$ cat src/rtl/mem_access_unit_pkg.sv
// Shared definitions for the M-stage data access engine: size codes, FSM
// encoding, timeout defaults and lane helpers.
package mem_access_unit_pkg;

   localparam logic [1:0] SZ_BYTE = 2'b00;
   localparam logic [1:0] SZ_HALF = 2'b01;
   localparam logic [1:0] SZ_WORD = 2'b10;

   localparam int TIMEOUT_DEF = 16;
   localparam int CNT_W_DEF   = 5;

   typedef enum logic [1:0] {
      IDLE = 2'd0,
      BUSY = 2'd1,
      DONE = 2'd2
   } state_t;

   // Reserved size 2'b11 behaves as a word everywhere.
   function automatic logic is_misaligned(input logic [1:0] size, input logic [1:0] addr_lo);
      logic mis;
      case (size)
         SZ_BYTE: mis = 1'b0;
         SZ_HALF: mis = addr_lo[0];
         default: mis = (addr_lo != 2'b00);
      endcase
      return mis;
   endfunction

   function automatic logic [3:0] lane_enables(input logic [1:0] size, input logic [1:0] addr_lo);
      logic [3:0] be;
      case (size)
         SZ_BYTE: be = 4'b0001 << addr_lo;
         SZ_HALF: be = addr_lo[1] ? 4'b1100 : 4'b0011;
         default: be = 4'b1111;
      endcase
      return be;
   endfunction

   function automatic logic [31:0] lane_data(input logic [1:0] size, input logic [31:0] wdata);
      logic [31:0] d;
      case (size)
         SZ_BYTE: d = {4{wdata[7:0]}};
         SZ_HALF: d = {2{wdata[15:0]}};
         default: d = wdata;
      endcase
      return d;
   endfunction

endpackage

$ cat src/rtl/mem_access_unit_if.sv
// Data-bus interface between the access engine (master) and memory (slave).
interface mem_access_unit_if;
   import mem_access_unit_pkg::*;

   // req/ack: master raises bus_req with stable addr/we/be/wdata and holds it
   // until the cycle bus_ack = 1 (that cycle completes the transfer, rdata is
   // valid with it); ack is ignored whenever bus_req = 0.
   logic        bus_req;
   logic        bus_we;
   logic [31:0] bus_addr;
   logic [3:0]  bus_be;
   logic [31:0] bus_wdata;
   logic [31:0] bus_rdata;
   logic        bus_ack;

   modport master (
      output bus_req, bus_we, bus_addr, bus_be, bus_wdata,
      input  bus_rdata, bus_ack
   );

   modport slave (
      input  bus_req, bus_we, bus_addr, bus_be, bus_wdata,
      output bus_rdata, bus_ack
   );

endinterface

$ cat src/rtl/mem_access_unit_load_formatter.sv
// Selects the addressed byte/half of a read word and sign/zero extends it.
// Purely combinational; also used on the instruction-side path.
module load_formatter
   import mem_access_unit_pkg::*;
(
   input  logic [31:0] rdata,
   input  logic [1:0]  addr_lo,
   input  logic [1:0]  size,
   input  logic        sext,
   output logic [31:0] result
);

   logic [7:0]  byte_sel;
   logic [15:0] half_sel;

   always_comb begin
      byte_sel = rdata[{addr_lo, 3'b000} +: 8];
      half_sel = rdata[{addr_lo[1], 4'b0000} +: 16];
      case (size)
         SZ_BYTE: result = {{24{sext & byte_sel[7]}}, byte_sel};
         SZ_HALF: result = {{16{sext & half_sel[15]}}, half_sel};
         default: result = rdata;
      endcase
   end

endmodule

$ cat src/rtl/mem_access_unit.sv
// M-stage load/store engine: issues one word-aligned bus request per access,
// stalls the pipeline until ack or timeout, and registers formatted load data.
module mem_access_unit
   import mem_access_unit_pkg::*;
#(
   parameter int TIMEOUT = TIMEOUT_DEF,
   parameter int CNT_W   = CNT_W_DEF     // 2**CNT_W must exceed TIMEOUT
) (
   input  logic                  CLK,
   input  logic                  Resetn,
   input  logic                  MemRd_M,
   input  logic                  MemWr_M,
   input  logic [1:0]            MemSize_M,
   input  logic                  MemSext_M,
   input  logic [31:0]           ALUout_M,
   input  logic [31:0]           Wdata_M,
   output logic [31:0]           Do_M,
   output logic                  Stall_M,
   output logic                  AddrErr_M,
   output logic                  BusErr_M,
   mem_access_unit_if.master     bus,
   output state_t                dbg_state
);

   localparam logic [CNT_W-1:0] CNT_LAST = CNT_W'(TIMEOUT - 1);
   localparam logic [CNT_W-1:0] CNT_ONE  = CNT_W'(1);

   state_t            state_q, state_d;
   logic [CNT_W-1:0]  cnt_q, cnt_d;
   logic              req_q, req_d;
   logic              we_q, we_d;
   logic [31:0]       addr_q, addr_d;
   logic [3:0]        be_q, be_d;
   logic [31:0]       wdata_q, wdata_d;
   logic [1:0]        size_q, size_d;
   logic              sext_q, sext_d;
   logic [1:0]        alo_q, alo_d;
   logic [31:0]       do_q, do_d;
   logic              buserr_q, buserr_d;

   logic              access;
   logic              misaligned;
   logic              issue;
   logic [31:0]       fmt_data;

   assign access     = MemRd_M | MemWr_M;
   assign misaligned = is_misaligned(MemSize_M, ALUout_M[1:0]);
   assign issue      = access & ~misaligned;

   load_formatter u_fmt (
      .rdata   (bus.bus_rdata),
      .addr_lo (alo_q),
      .size    (size_q),
      .sext    (sext_q),
      .result  (fmt_data)
   );

   always_comb begin
      state_d  = state_q;
      cnt_d    = cnt_q;
      req_d    = req_q;
      we_d     = we_q;
      addr_d   = addr_q;
      be_d     = be_q;
      wdata_d  = wdata_q;
      size_d   = size_q;
      sext_d   = sext_q;
      alo_d    = alo_q;
      do_d     = do_q;
      buserr_d = buserr_q;

      case (state_q)
         IDLE: begin
            if (issue) begin
               state_d  = BUSY;
               req_d    = 1'b1;
               we_d     = MemWr_M;
               addr_d   = {ALUout_M[31:2], 2'b00};
               be_d     = lane_enables(MemSize_M, ALUout_M[1:0]);
               wdata_d  = lane_data(MemSize_M, Wdata_M);
               size_d   = MemSize_M;
               sext_d   = MemSext_M;
               alo_d    = ALUout_M[1:0];
               cnt_d    = '0;
               buserr_d = 1'b0;
            end
         end
         BUSY: begin
            cnt_d = cnt_q + CNT_ONE;
            if (bus.bus_ack) begin
               req_d   = 1'b0;
               state_d = DONE;
               // A write (including rd+wr together) never captures load data.
               if (!we_q) begin
                  do_d = fmt_data;
               end
            end else if (cnt_q == CNT_LAST) begin
               req_d    = 1'b0;
               buserr_d = 1'b1;
               do_d     = '0;
               state_d  = DONE;
            end
         end
         DONE: begin
            state_d = IDLE;
         end
         default: begin
            state_d = IDLE;
            req_d   = 1'b0;
         end
      endcase
   end

   always_ff @(posedge CLK) begin
      if (!Resetn) begin
         state_q  <= IDLE;
         cnt_q    <= '0;
         req_q    <= 1'b0;
         we_q     <= 1'b0;
         addr_q   <= '0;
         be_q     <= '0;
         wdata_q  <= '0;
         size_q   <= SZ_BYTE;
         sext_q   <= 1'b0;
         alo_q    <= '0;
         do_q     <= '0;
         buserr_q <= 1'b0;
      end else begin
         state_q  <= state_d;
         cnt_q    <= cnt_d;
         req_q    <= req_d;
         we_q     <= we_d;
         addr_q   <= addr_d;
         be_q     <= be_d;
         wdata_q  <= wdata_d;
         size_q   <= size_d;
         sext_q   <= sext_d;
         alo_q    <= alo_d;
         do_q     <= do_d;
         buserr_q <= buserr_d;
      end
   end

   assign Stall_M       = ((state_q == IDLE) & issue) | (state_q == BUSY);
   assign AddrErr_M     = access & misaligned;
   assign Do_M          = do_q;
   assign BusErr_M      = buserr_q;
   assign dbg_state     = state_q;

   assign bus.bus_req   = req_q;
   assign bus.bus_we    = we_q;
   assign bus.bus_addr  = addr_q;
   assign bus.bus_be    = be_q;
   assign bus.bus_wdata = wdata_q;

endmodule

$ cat src/flat_wrapper.sv
// flat-port wrapper written by rule: the top's interface ports become plain ports
module mem_access_unit_flat import mem_access_unit_pkg::*;
#(
   parameter int TIMEOUT = TIMEOUT_DEF,
   parameter int CNT_W   = CNT_W_DEF                                    
)
  (CLK, Resetn, MemRd_M, MemWr_M, MemSize_M, MemSext_M, ALUout_M, Wdata_M, Do_M, Stall_M, AddrErr_M, BusErr_M, dbg_state, bus_bus_req, bus_bus_we, bus_bus_addr, bus_bus_be, bus_bus_wdata, bus_bus_rdata, bus_bus_ack);
  mem_access_unit_if bus_i ();
  input  logic CLK;
  input  logic Resetn;
  input  logic MemRd_M;
  input  logic MemWr_M;
  input  logic [1:0] MemSize_M;
  input  logic MemSext_M;
  input  logic [31:0] ALUout_M;
  input  logic [31:0] Wdata_M;
  output logic [31:0] Do_M;
  output logic Stall_M;
  output logic AddrErr_M;
  output logic BusErr_M;
  output state_t dbg_state;
  output wire logic [$bits(bus_i.bus_req)-1:0] bus_bus_req;
  output wire logic [$bits(bus_i.bus_we)-1:0] bus_bus_we;
  output wire logic [$bits(bus_i.bus_addr)-1:0] bus_bus_addr;
  output wire logic [$bits(bus_i.bus_be)-1:0] bus_bus_be;
  output wire logic [$bits(bus_i.bus_wdata)-1:0] bus_bus_wdata;
  input wire logic [$bits(bus_i.bus_rdata)-1:0] bus_bus_rdata;
  input wire logic [$bits(bus_i.bus_ack)-1:0] bus_bus_ack;
  assign bus_bus_req = bus_i.bus_req;
  assign bus_bus_we = bus_i.bus_we;
  assign bus_bus_addr = bus_i.bus_addr;
  assign bus_bus_be = bus_i.bus_be;
  assign bus_bus_wdata = bus_i.bus_wdata;
  assign bus_i.bus_rdata = bus_bus_rdata;
  assign bus_i.bus_ack = bus_bus_ack;
  mem_access_unit #(.TIMEOUT(TIMEOUT), .CNT_W(CNT_W)) u_core (.CLK(CLK), .Resetn(Resetn), .MemRd_M(MemRd_M), .MemWr_M(MemWr_M), .MemSize_M(MemSize_M), .MemSext_M(MemSext_M), .ALUout_M(ALUout_M), .Wdata_M(Wdata_M), .Do_M(Do_M), .Stall_M(Stall_M), .AddrErr_M(AddrErr_M), .BusErr_M(BusErr_M), .bus(bus_i), .dbg_state(dbg_state));
endmodule
$ cat config.mk
export PLATFORM = asap7
export DESIGN_NAME = mem_access_unit_flat
export DESIGN_NICKNAME = d
export VERILOG_FILES = /design/src/rtl/mem_access_unit_pkg.sv /design/src/rtl/mem_access_unit_if.sv /design/src/rtl/mem_access_unit_load_formatter.sv /design/src/rtl/mem_access_unit.sv /design/src/flat_wrapper.sv
export SDC_FILE = /design/constraint.sdc
export NUM_CORES = 1
export LEC_CHECK = 0
export BUFFER_PORTS_ARGS = -buffer_cell BUFx2_ASAP7_75t_R
export CORE_MARGIN = 1
export CORE_UTILIZATION = 30
export CORNER = BC
export CTS_BUF_LIST = BUFx4_ASAP7_75t_R
export DETAILED_ROUTE_END_ITERATION = 6
export SLEW_MARGIN = 25
export SYNTH_ARGS = -nofsm -noshare
export SYNTH_HDL_FRONTEND = slang
export SYNTH_HIERARCHICAL = 1
export SYNTH_MINIMUM_KEEP_SIZE = 0
export SYNTH_SLANG_ARGS = --single-unit
export TNS_END_PERCENT = 30
$ cat constraint.sdc
# times in ps, capacitances in fF
create_clock -name CLK -period 235 [get_ports CLK]
set_clock_uncertainty 15 [all_clocks]
set_input_delay 11.75 -clock CLK [delete_from_list [all_inputs] [get_ports CLK]]
set_output_delay 11.75 -clock CLK [all_outputs]
set_load 1 [all_outputs]
**Yosys cells after proc, flatten, opt, wreduce, memory -nomap -nowiden**

Cells that the tools add are included.

- Flip-flop bits (word level): 113
- Bits in latches: 0
- Bits in writable memories: 0
- ROM bits: 0
- Input bits: 104
- Output and inout bits: 107
- Logic and storage cells: 69
- Memories kept: 0

- Add/subtract/negate cells: 1
- $mul: 0
- Div/mod/pow operators: 0
- Order comparisons: 0
- Equality and inequality tests: 10
- Shift operators: 3
- Multiplexer cells: 22
- Bitwise logic cells: 9
- Reduce and logical (&&, ||, !) cells: 12

Operators with widths:

| operator | count |
|---|---|
| $pmux W32 S2 | 2 |
| $mux W32 | 3 |
| $shiftx A32 B6 Y16 | 1 |
| $shiftx A32 B6 Y8 | 1 |
| $pmux W5 S2 | 1 |
| $pmux W4 S2 | 1 |
| $eq A2 B1 Y1 const B | 3 |
| $logic_not A2 Y1 | 3 |
| $mux W1 | 6 |
| $mux W2 | 3 |
| $reduce_and A2 Y1 | 3 |
| $reduce_and A3 Y1 | 2 |
| $reduce_bool A2 Y1 | 3 |
| $add A5 B1 Y5 const B | 1 |
| $and A1 B1 Y1 | 5 |
| $eq A5 B4 Y1 const B | 1 |
| $mux W5 | 1 |
| $mux W4 | 1 |
| $ne A2 B1 Y1 const B | 2 |
| $ne A2 B2 Y1 const B | 2 |
| $pmux W1 S2 | 2 |
| $pmux W2 S2 | 1 |
| $reduce_and A4 Y1 | 1 |
| $shl A1 B2 Y4 const A | 1 |
| 5 further kinds | 7 |

**Depth between registers and ports, before layout**

Gate-level depths: netlist (run 1).

- Word-level depth: 6
- Mapped depth: 8
- Depth with buffers taken out: 6

**By module**

The synthesis (run 1) kept the hierarchy.

By module, submodules not included:

| module | times used | cells an instance | area each (um^2) | seq. area each (um^2) |
|---|---|---|---|---|
| mem_access_unit | 1 | 565 | 70.888 | 32.951 |
| load_formatter | 1 | 82 | 9.521 | 0.000 |

**Worst setup path before layout (run 1)**

Ideal clock, no wire load.

- Kind: reg-to-reg
- From: register u_core.alo_q[1]
- To: register u_core.do_q[15] (netlist: u_core/Do_M[15])
- Setup time: 9.2 ps
- Arrival time: 192.3 ps
- Required time: 210.8 ps
- Path slack: 18.5 ps
- Cell stages (with the launch flop): 9
- Buffers on the path: 2
- Clock period less this slack: 216.5 ps
- Cells stage by stage: DFFHQNx1 INVx1 BUFx6f AND2x2 AO21x1 AO32x2 BUFx6f AO222x2 AO32x1

- Longest elaborated chain between the ends: 5
- Elaborated cells between the ends (all ways): 6
- Classes of those cells: 2 x shift; 3 x mux; 1 x bitwise

RTL lines:

| element | line | RTL |
|---|---|---|
| from (decl) | mem_access_unit.sv:37 | `logic [1:0] alo_q, alo_d;` |
| from (signal assigned) | mem_access_unit.sv:138 | `alo_q <= alo_d;` |
| $shiftx A32 B6 Y8 | mem_access_unit_load_formatter.sv:17 | `byte_sel = rdata[{addr_lo, 3'b000} +: 8];` |
| $and A1 B1 Y1 | mem_access_unit_load_formatter.sv:20 | `SZ_BYTE: result = {{24{sext & byte_sel[7]}}, byte_sel};` |
| $pmux W32 S2 * | mem_access_unit_load_formatter.sv:19 | `case (size)` |
| net u_core.fmt_data[15] | mem_access_unit.sv:44 | `logic [31:0] fmt_data;` |
| $mux W32 * | mem_access_unit.sv:94 | `if (!we_q) begin` |
| $mux W32 * | mem_access_unit.sv:90 | `if (bus.bus_ack) begin` |
| to (signal assigned) | mem_access_unit.sv:139 | `do_q <= do_d;` |
| to (decl) | mem_access_unit.sv:38 | `logic [31:0] do_q, do_d;` |

Mark *: on every way through the listed nets, which the timed path passes. The rest lies on a longest branch. The select of a mux whose other input is x is not followed.
A chain may end at the register's enable or synchronous reset.

**Worst setup path after layout (run 1)**

- From: register u_core.cnt_q[0]
- To: register u_core.do_q[1] (netlist: u_core/Do_M[1])

- Longest elaborated chain between the ends: 3

RTL lines:

| element | line | RTL |
|---|---|---|
| from (decl) | mem_access_unit.sv:29 | `logic [CNT_W-1:0] cnt_q, cnt_d;` |
| from (signal assigned) | mem_access_unit.sv:130 | `cnt_q <= cnt_d;` |
| $eq A5 B4 Y1 | mem_access_unit.sv:97 | `end else if (cnt_q == CNT_LAST) begin` |
| $reduce_bool A2 Y1 (no line) | n/a |  |
| $reduce_and A3 Y1 (no line) | n/a |  |

No other way between the ends.

==> results of run 1 <==
[flip-flops by register name, summed over array words and instances, names as in the netlist]
register and cells:
u_core/cnt_q 5, u_core/bus.bus_wdata 32, u_core/alo_q 2, u_core/bus.bus_be 4, u_core/Do_M 32, u_core/BusErr_M 1, u_core/dbg_state 2, u_core/bus.bus_we 1
u_core/size_q 2, u_core/sext_q 1, u_core/bus.bus_req 1, u_core/bus.bus_addr 30
[per-layer routing]
layer  up-vias  global-route usage [%]  part of all wire [%]
M7           -                       0                     0
M5           0                    2.06                   3.0
M4          92                    5.19                    13
M1        3114                       -                     -
M3         565                    16.1                    46
M2        3978                    18.1                    37
M6           0                       0                     0
[cell usage in the layout (no fill, tap or decap), types with 2 or more instances in the layout]
cell type,n
BUFx6f,4
INVx3,4
AND3x1,7
BUFx2,454
OA21x2,24
OR2x2,67
OAI21x1,2
INVx1,116
AND2x2,39
DFFHQNx2,2
OR4x1,2
AND4x1,3
DFFHQNx1,111
AO32x1,34
AO21x1,49
INVx2,6
OR3x1,6
INVx5,2
BUFx4,18
NOR2x1,7
OA211x2,75
TIELOx1,2
AO221x1,16
INVx4,4
BUFx3,15
AO222x2,15
NAND2x1,10
[cell families after synthesis]
group,synth area share (%)
AND/OR/NAND/NOR,15.7
other,0.0544
flip-flops,41.0
buffers and inverters,12.3
AO/OA/AOI/OAI,31.0
[area by class of cell]
type	count	area [µm²]
inverter	119	5.25
multi-input combinational	359	37.5
tap	120	3.50
timing repair buffer	473	35.0
clock buffer	18	1.84
tie	2	0.0875
fill	1330	147
clock inverter	14	1.14
sequential	113	33.0
[worst paths after layout]
kind,from,end,slack (ps),cells past startpoint
worst max register to register,u_core/cnt_q[0]$_SDFFE_PN0P_,u_core/Do_M[1]$_SDFFE_PN0P_,9,5
worst min register to register,u_core/Do_M[17]$_SDFFE_PN0P_,u_core/Do_M[17]$_SDFFE_PN0P_,29,2
worst min-delay path,bus_bus_rdata[14],u_core/Do_M[14]$_SDFFE_PN0P_,4,5
worst max-delay path,u_core/cnt_q[0]$_SDFFE_PN0P_,u_core/Do_M[1]$_SDFFE_PN0P_,9,5
[critical path, cell delays in order (launching register included)]
cell and delay, ps:
DFFHQNx1 48, OR4x1 35, OR2x2 20, OA211x2 46, AO32x1 37, BUFx2 14
[power by group through the flow]
stage | logic, µW | registers [µW] | clock network [µW]
6_report | 601 | 824 | 534
3_5_place_dp | 484 | 851 | 0
3_3_place_gp | 483 | 851 | 0
2_1_floorplan | 359 | 850 | 0
4_1_cts | 576 | 826 | 543
5_1_grt | 629 | 826 | 565
[through the flow]
stage	hold WS [ps]	setup WS (ps)	power, µW	cells	area [µm²]
2_1_floorplan	7.83	18.5	1210	648	80.5
4_1_cts	-19.4	0.323	1940	1166	113
5_1_grt	0.388	2.76	2020	1218	117
6_report	3.64	8.87	1960	1218	117
3_5_place_dp	23.8	14.6	1340	938	96.1
3_3_place_gp	23.9	16.7	1330	938	96.1
[repair_timing]
item,in CTS,in global routing
hold buffers,196,50
setup buffers,0,2
setup endpoints to repair,1,5
hold endpoints to repair,106,38
cloned,0,0
resized for setup,5,1
==> metrics.md, run 1 <==
| Metric | Value |
|---|---|
| Status | `completed` |
| Total congestion overflow | `0` |
| HP Class | `primary input to flip-flop` |
| Synth top area cells | `DFFHQNx1 (41%), OA211x2 (11%), OR2x2 (7.3%)` |
| Syn-to-layout area delta | `45.9%` |
| Synth top area share | `41.0%` |
| Clock Sinks | `113` |
| Ant diodes | `0` |
| CTS tree | `done` |
| Die Ht | `18.4 µm` |
| Routed WL per cell | `1.99 µm` |
| Slew Viols, Final | `0` |
| Critical path required time | `271 ps` |
| Startpoint types | `flip-flop` |
| Initial core utilization | `30.4%` |
| Total CTS buffers | `17` |
| Share of synthesized flip-flops with an asynchronous set or reset | `0%` |
| RSZ-0062 raised after global routing | `no` |
| Largest net degree at the start of global routing | `54` |
| Die W | `18.4 µm` |
| Flops & latches, synth | `113` |
| Detailed Route Iter0 Violations | `212` |
| Worst skew pair latency | `54 ps` |
| Synth warn | `34` |
| Sw frac | `30.3%` |
| IO Count | `211` |
| DR vias | `7749` |
| Yosys cell types | `26` |
| Critical path arrival | `262 ps` |
| Routed M2 length | `901 µm` |
| Most frequent cells after synthesis | `INVx1 (117), DFFHQNx1 (113), OA211x2 (75)` |
| Syn_area_per_cell | `0.124 µm²` |
| Maximum VDD drop | `0.00409 V` |
| CTS clk-pin slew, worst paths | `18 ps` |
| Core Box Area | `264 µm²` |
| Worst-Margin Slew | `91.6 ps` |
| P_sw | `594 µW` |
| Tot GR Track Use | `8.42%` |
| Routed M4 length | `323 µm` |
| Leading area contributor after synthesis | `DFFHQNx1` |
| First drt pass iteration count | `4` |
| Final design utilization | `44.4%` |
| Cell count after synthesis | `647` |
| WS Path Type | `flip-flop to flip-flop` |
| Period minus WS final | `226 ps` |
| Logic pwr share | `30.7%` |
| Total negative slack | `0 ps` |
| Max cap viols | `0` |
| Synth Flop Type | `DFFHQNx1` |
| Share of cells above drive strength 1 | `66.7%` |
| Final period util | `96.2%` |
| Critical-path maximum fanout | `32` |
| Cell Rows | `60` |
| # setup viols final | `0` |
| Vias in the first global route | `7167` |
| Mapped Area | `80.4 µm²` |
| CP endpoint kind | `flip-flop` |
| Wire length on M3 | `1.13 mm` |
| Leak | `0.0754 µW` |
| Post-Route WL | `2.42 mm` |
| First-pass GRT wire length | `3.69 mm` |
| Residual DRC | `0` |
| Most common cell in the netlist | `INVx1` |
| Antenna-violating nets left | `0` |
| Post-DP HPWL | `1.60 mm` |
| Port Buf Inserts | `208` |
| Full die area | `337 µm²` |
| Final net count | `1189` |
| Post-synthesis sequential area ratio | `41.0%` |
| Achievable Freq | `4420 MHz` |
| Fraction of power consumed by sequential logic | `42.1%` |
| Slew HR | `71.4%` |
| H-tree Lvls | `4` |
| Clock network power share | `27.3%` |
| Pwr dens | `16700 nW/µm²` |
| Clock root buffer master | `BUFx4` |
| Clk buf depth | `2` |
| Internal power | `1360 µW` |
| Placer Congestion | `0.549` |
| Hold Fails Final Rpt | `0` |
| Via density | `6.36` |
No activity file was read; power rests on OpenSTA's default activity.
==> run 2: changes to the inputs <==
--- a/config.mk
+++ b/config.mk
@@ -11,6 +11,8 @@
 export CORNER = BC
 export CTS_BUF_LIST = BUFx4_ASAP7_75t_R
 export DETAILED_ROUTE_END_ITERATION = 6
+export PLACE_DENSITY = 0.6
+export REMOVE_ABC_BUFFERS = 1
 export SLEW_MARGIN = 25
 export SYNTH_ARGS = -nofsm -noshare
 export SYNTH_HDL_FRONTEND = slang
==> run 2 against run 1 <==
Final area is 0.81% higher. First-iteration DRC count grew 25%. Hold slack lost 0.78 ps. Largest cell class unchanged. Highest routed layer unchanged.
==> metrics.md, run 2 (synthesis gave the netlist of run 1 again) <==
| Metric | Value |
|---|---|
| Most frequent cells in the layout | `BUFx2 (458), INVx1 (117), DFFHQNx1 (113)` |
| CTS tree | `done` |
| Detailed Route Iter0 Violations | `266` |
| Cells along the critical path | `OR4x1 > OR2x2 > OA211x2 > AO32x1 > BUFx2` |
| P_sw | `601 µW` |
| Residual DRC | `0` |
| WS Path Type | `flip-flop to flip-flop` |
| Final period util | `96.2%` |
| Routed WL per cell | `1.97 µm` |
| First drt pass iteration count | `4` |
| Post-DP HPWL | `1.55 mm` |
| Full die area | `337 µm²` |
| Syn-to-layout area delta | `47.0%` |
| Critical path required time | `271 ps` |
| Status | `completed` |
| Ant diodes | `0` |
| Leak | `0.0759 µW` |
| Hold Fails Final Rpt | `0` |
| Slowest CP cell | `DFFHQNx1` |
| Critical Path Max Stage Delay | `47 ps` |
| Die W | `18.4 µm` |
| Worst-Margin Slew | `102 ps` |
| Min-delay src | `bus_bus_rdata[8]` |
| R2r worst-path depth | `5` |
| Critical path arrival | `262 ps` |
| Clock root buffer master | `BUFx4` |
| CP endpoint kind | `flip-flop` |
| Worst path bufs/invs | `1` |
| Achievable Freq | `4420 MHz` |
| Via density | `6.38` |
| Reg2Reg Setup Slack | `9 ps` |
| Clock network power share | `26.9%` |
| RSZ-0062 raised after global routing | `no` |
| Period minus WS final | `226 ps` |
| Max cap viols | `0` |
| Final Total Pwr | `1960 µW` |
| H-tree Lvls | `4` |
| Worst Hold Depth | `5` |
| Worst hold path endpoint | `u_core/Do_M[8]$_SDFFE_PN0P_` |
| Sw frac | `30.7%` |
| Critical-path maximum fanout | `32` |
| Port Buf Inserts | `208` |
| Pwr dens | `16600 nW/µm²` |
| Internal power | `1360 µW` |
| Maximum VDD drop | `0.00410 V` |
| Largest net degree at the start of global routing | `42` |
| Cell Rows | `60` |
| Fraction of power consumed by sequential logic | `42.0%` |
| Share of cells above drive strength 1 | `66.7%` |
| R2r startpoint | `u_core/cnt_q[0]$_SDFFE_PN0P_` |
| HP Class | `primary input to flip-flop` |
| DR vias | `7840` |
| Tot GR Track Use | `8.22%` |
| Placer Congestion | `0.548` |
| Total CTS buffers | `17` |
| Post-Route WL | `2.42 mm` |
| Startpoint types | `flip-flop` |
| Slew HR | `68.0%` |
| Clk buf depth | `2` |
| IO Count | `211` |
| Logic pwr share | `31.1%` |
| CTS clk-pin slew, worst paths | `17 ps` |
| Worst hold margin | `2.86 ps` |
| First-pass GRT wire length | `3.61 mm` |
| Final Cell Area | `118 µm²` |
| Die Ht | `18.4 µm` |
| Core Box Area | `264 µm²` |
| Worst skew pair latency | `54 ps` |
| Slew Viols, Final | `0` |
| Commonest non-fill, non-tap cell in the layout | `BUFx2` |
| Clock Sinks | `113` |
| Initial core utilization | `30.4%` |
| Final net count | `1200` |
| Crit path max-delay family | `compound AO/OA/AOI/OAI gates` |
| Reg2reg end | `u_core/Do_M[5]$_SDFFE_PN0P_` |
| Total congestion overflow | `0` |
| # setup viols final | `0` |
| Cell Area, Placed | `96.9 µm²` |
| Antenna-violating nets left | `0` |
| Vias in the first global route | `6984` |
==> run 2: cell count changes in the layout (fill, tap and decap cells not counted), moves of 2 or more <==
cell and change:
BUFx3 +4, BUFx2 +4, DFFHQNx2 -2, BUFx6f +2, DFFHQNx1 +2
==> run 2: layout make-up <==
| type | count | area, µm² |
|---|---|---|
| tap | 120 | 3.50 |
| tie | 2 | 0.0875 |
| sequential | 113 | 33.0 |
| clock buffer | 17 | 1.74 |
| inverter | 119 | 5.23 |
| clock inverter | 15 | 1.17 |
| multi-input combinational | 360 | 37.6 |
| timing repair buffer | 483 | 35.9 |
| fill | 1312 | 146 |
==> run 2: power groups by stage <==
stage	clock, µW	combinational, µW	sequential, µW
2_1_floorplan	0	318	850
3_3_place_gp	0	492	850
3_5_place_dp	0	492	850
4_1_cts	536	581	824
5_1_grt	558	636	826
6_report	527	609	824
==> run 2: layer usage <==
metal | wire, µm | part of all wire (%) | GRT usage (%)
M5 | 79 | 3.3 | 2.42
M4 | 304 | 13 | 4.56
M7 | 0 | 0 | 0.0333
M3 | 1130 | 46 | 15.4
M2 | 914 | 38 | 18.1
M6 | 0 | 0 | 0.0182
==> run 2: through the flow <==
step | setup slack [ps] | cells | utilization [%] | TNS (ps)
global route | 3.91 | 1229 | 44.8 | 0
detailed placement | 14.8 | 945 | 36.7 | 0
CTS | 2.83 | 1174 | 43.2 | 0
finish | 8.92 | 1229 | 44.8 | 0
floorplan | -34.0 | 593 | - | -2481
global placement | 16.7 | 945 | 36.7 | 0
==> run 2: worst max path at each step <==
stage                     slack [ps]  cells after the start                                 to                             start
final                              9                      5        u_core/Do_M[5]$_SDFFE_PN0P_      u_core/cnt_q[0]$_SDFFE_PN0P_
after global routing               4                      5        u_core/Do_M[5]$_SDFFE_PN0P_      u_core/cnt_q[0]$_SDFFE_PN0P_
after CTS                          3                      8       u_core/Do_M[31]$_SDFFE_PN0P_      u_core/alo_q[1]$_SDFFE_PN0P_
after detailed placement          15                      6       u_core/Do_M[15]$_SDFFE_PN0P_      u_core/alo_q[1]$_SDFFE_PN0P_
after global placement            17                      6       u_core/Do_M[15]$_SDFFE_PN0P_      u_core/alo_q[1]$_SDFFE_PN0P_
after floorplan                  -34                      4  u_core/bus.bus_be[1]$_SDFFE_PN0P_  u_core/dbg_state[0]$_SDFFE_PN0P_
==> run 2: worst min-delay path, stage by stage <==
cell and delay [ps]:
BUFx2 11, BUFx2 13, BUFx2 13, AO222x2 20, AO32x1 16
==> run 2: repair_timing <==
action / in CTS / in global routing
resized for setup: 0 / 1
setup buffers: 1 / 0
hold buffers: 196 / 54
pin swaps: 0 / 1
cloned: 0 / 1
setup endpoints to repair: 1 / 3
hold endpoints to repair: 110 / 44
==> run 3: changes to the inputs <==
--- a/config.mk
+++ b/config.mk
@@ -13,6 +13,7 @@
 export DETAILED_ROUTE_END_ITERATION = 6
 export PLACE_DENSITY = 0.6
 export REMOVE_ABC_BUFFERS = 1
+export SETUP_SLACK_MARGIN = 10.0
 export SLEW_MARGIN = 25
 export SYNTH_ARGS = -nofsm -noshare
 export SYNTH_HDL_FRONTEND = slang
==> run 3 against run 2 <==
Combinational power about the same. Critical path depth is 3 higher. Flip-flop and latch count did not move. Count of clock-buffer cells in the layout is the same. Non-clock buffer count fell by 2. Critical endpoint unchanged. Utilization is essentially flat. Sequential share of layout area is essentially flat. First-iteration DRC count down 14%. Final cell count is essentially flat. Highest routed layer unchanged. Worst setup slack improved by 6.8 ps.
==> metrics.md, run 3 (synthesis gave the netlist of run 1 again) <==
| Metric | Value |
|---|---|
| Multi-input logic area | `37.7 µm²` |
| Worst hold margin | `2.97 ps` |
| Pwr dens | `16600 nW/µm²` |
| H-tree Lvls | `4` |
| RSZ-0062 raised after global routing | `no` |
| Via density | `6.44` |
| Post-DP HPWL | `1.55 mm` |
| CTS clk-pin slew, worst paths | `18 ps` |
| Period minus WS final | `219 ps` |
| Syn-to-layout area delta | `47.0%` |
| CP endpoint kind | `flip-flop` |
| CTS tree | `done` |
| Die Ht | `18.4 µm` |
| Wire length on M3 | `1.14 mm` |
| Cells along the critical path | `INVx1 > BUFx3 > AND2x2 > AND2x2 > AO222x2 > BUFx2 > AO32x1 > BUFx2` |
| Critical path required time | `271 ps` |
| Vias in the first global route | `7001` |
| Max cap viols | `0` |
| Full die area | `337 µm²` |
| Post-Route WL | `2.46 mm` |
| Clock root buffer master | `BUFx4` |
| Slew HR | `68.4%` |
| Critical path arrival | `255 ps` |
| Residual DRC | `0` |
| Worst-Margin Slew | `101 ps` |
| Final design utilization | `44.7%` |
| Crit path max-delay family | `buffers and inverters` |
| Achievable Freq | `4560 MHz` |
| Die W | `18.4 µm` |
| Reg area | `33.0 µm²` |
| Largest net degree at the start of global routing | `42` |
| Maximum VDD drop | `0.00440 V` |
| Slew Viols, Final | `0` |
| Cell Rows | `60` |
| Slowest CP cell | `DFFHQNx1` |
| Placer Congestion | `0.548` |
| Share of cells above drive strength 1 | `66.7%` |
| Routed WL per cell | `2.00 µm` |
| Final net count | `1199` |
| Status | `completed` |
| Placed Instances | `945` |
| First-pass GRT wire length | `3.62 mm` |
| Ant diodes | `0` |
| Routed M4 length | `302 µm` |
| Critical-path maximum fanout | `9` |
| Detailed Route Iter0 Violations | `228` |
| # setup viols final | `0` |
| Worst path bufs/invs | `4` |
| Fillers | `1304` |
| Clock Sinks | `113` |
| Critical Path Max Stage Delay | `37 ps` |
| Core Box Area | `264 µm²` |
| Most frequent cells in the layout | `BUFx2 (456), INVx1 (117), DFFHQNx1 (113)` |
| Initial core utilization | `30.4%` |
| Final period util | `93.3%` |
| Commonest non-fill, non-tap cell in the layout | `BUFx2` |
| DR vias | `7911` |
| Total congestion overflow | `0` |
| Tot GR Track Use | `8.24%` |
| Layout Cells excl Fill | `1228` |
| IO Count | `211` |
| Startpoint types | `flip-flop` |
| Worst skew pair latency | `54 ps` |
| Antenna-violating nets left | `0` |
| Clk buf depth | `2` |
| Port Buf Inserts | `208` |
| Final Total Pwr | `1960 µW` |
| Routed M2 length | `926 µm` |
| First drt pass iteration count | `4` |
| WS Path Type | `flip-flop to flip-flop` |
| Leak | `0.0758 µW` |
| Total CTS buffers | `17` |
| Hold Fails Final Rpt | `0` |
| HP Class | `primary input to flip-flop` |
==> run 3: cell count changes in the layout (fill, tap and decap cells not counted), sizes merged <==
| cell | previous run | this run |
|---|---|---|
| OA211 | 75 | 76 |
| BUF | 500 | 498 |
==> run 3: final cells by class <==
type / count / area share, %
clock buffer: 17 / 1.47
clock inverter: 15 / 0.987
inverter: 119 / 4.43
multi-input combinational: 361 / 31.9
sequential: 113 / 27.9
tap: 120 / 2.96
tie: 2 / 0.0740
timing repair buffer: 481 / 30.3
==> run 3: worst register-to-register path: stages (launching register included) <==
cell	delay, ps
DFFHQNx1	37
INVx1	13
BUFx3	22
AND2x2	25
AND2x2	26
AO222x2	31
BUFx2	14
AO32x1	19
BUFx2	14
==> run 3: where the power goes <==
group,internal (µW),switching (µW)
registers,806,17.6
logic,346,260
clock network,204,323
total,1360,601
==> run 3: per-stage QoR <==
step,setup TNS [ps],instance area [µm²],setup slack (ps)
2_1_floorplan,-2481,75.8,-34.0
3_3_place_gp,0,96.9,16.7
3_5_place_dp,0,96.9,14.8
4_1_cts,0,114,14.3
5_1_grt,0,118,10.3
6_report,0,118,15.7
==> run 3: layer usage <==
layer,track usage (%),vias up,part of all wire [%]
M1,-,3141,-
M2,18.2,4069,38
M3,15.5,593,46
M4,4.49,108,12
M5,2.41,0,3.5
M6,0.0182,0,0
M7,0.0333,-,0
==> run 3: timing repair <==
action / in CTS / in global routing
pin swaps: 0 / 1
hold buffers: 197 / 51
gates resized for setup: 0 / 1
setup buffers: 1 / 0
hold endpoints to repair: 110 / 45
cloned: 0 / 2
endpoints found under the setup margin: 1 / 16
==> run 3: worst paths after layout <==
path | depth (start not counted) | slack [ps] | start | to
min reg2reg | 2 | 28 | u_core/Do_M[28]$_SDFFE_PN0P_ | u_core/Do_M[28]$_SDFFE_PN0P_
max reg2reg | 8 | 16 | u_core/alo_q[1]$_SDFFE_PN0P_ | u_core/Do_M[5]$_SDFFE_PN0P_
max | 8 | 16 | u_core/alo_q[1]$_SDFFE_PN0P_ | u_core/Do_M[5]$_SDFFE_PN0P_
min | 5 | 3 | Wdata_M[19] | u_core/bus.bus_wdata[19]$_SDFFE_PN0P_
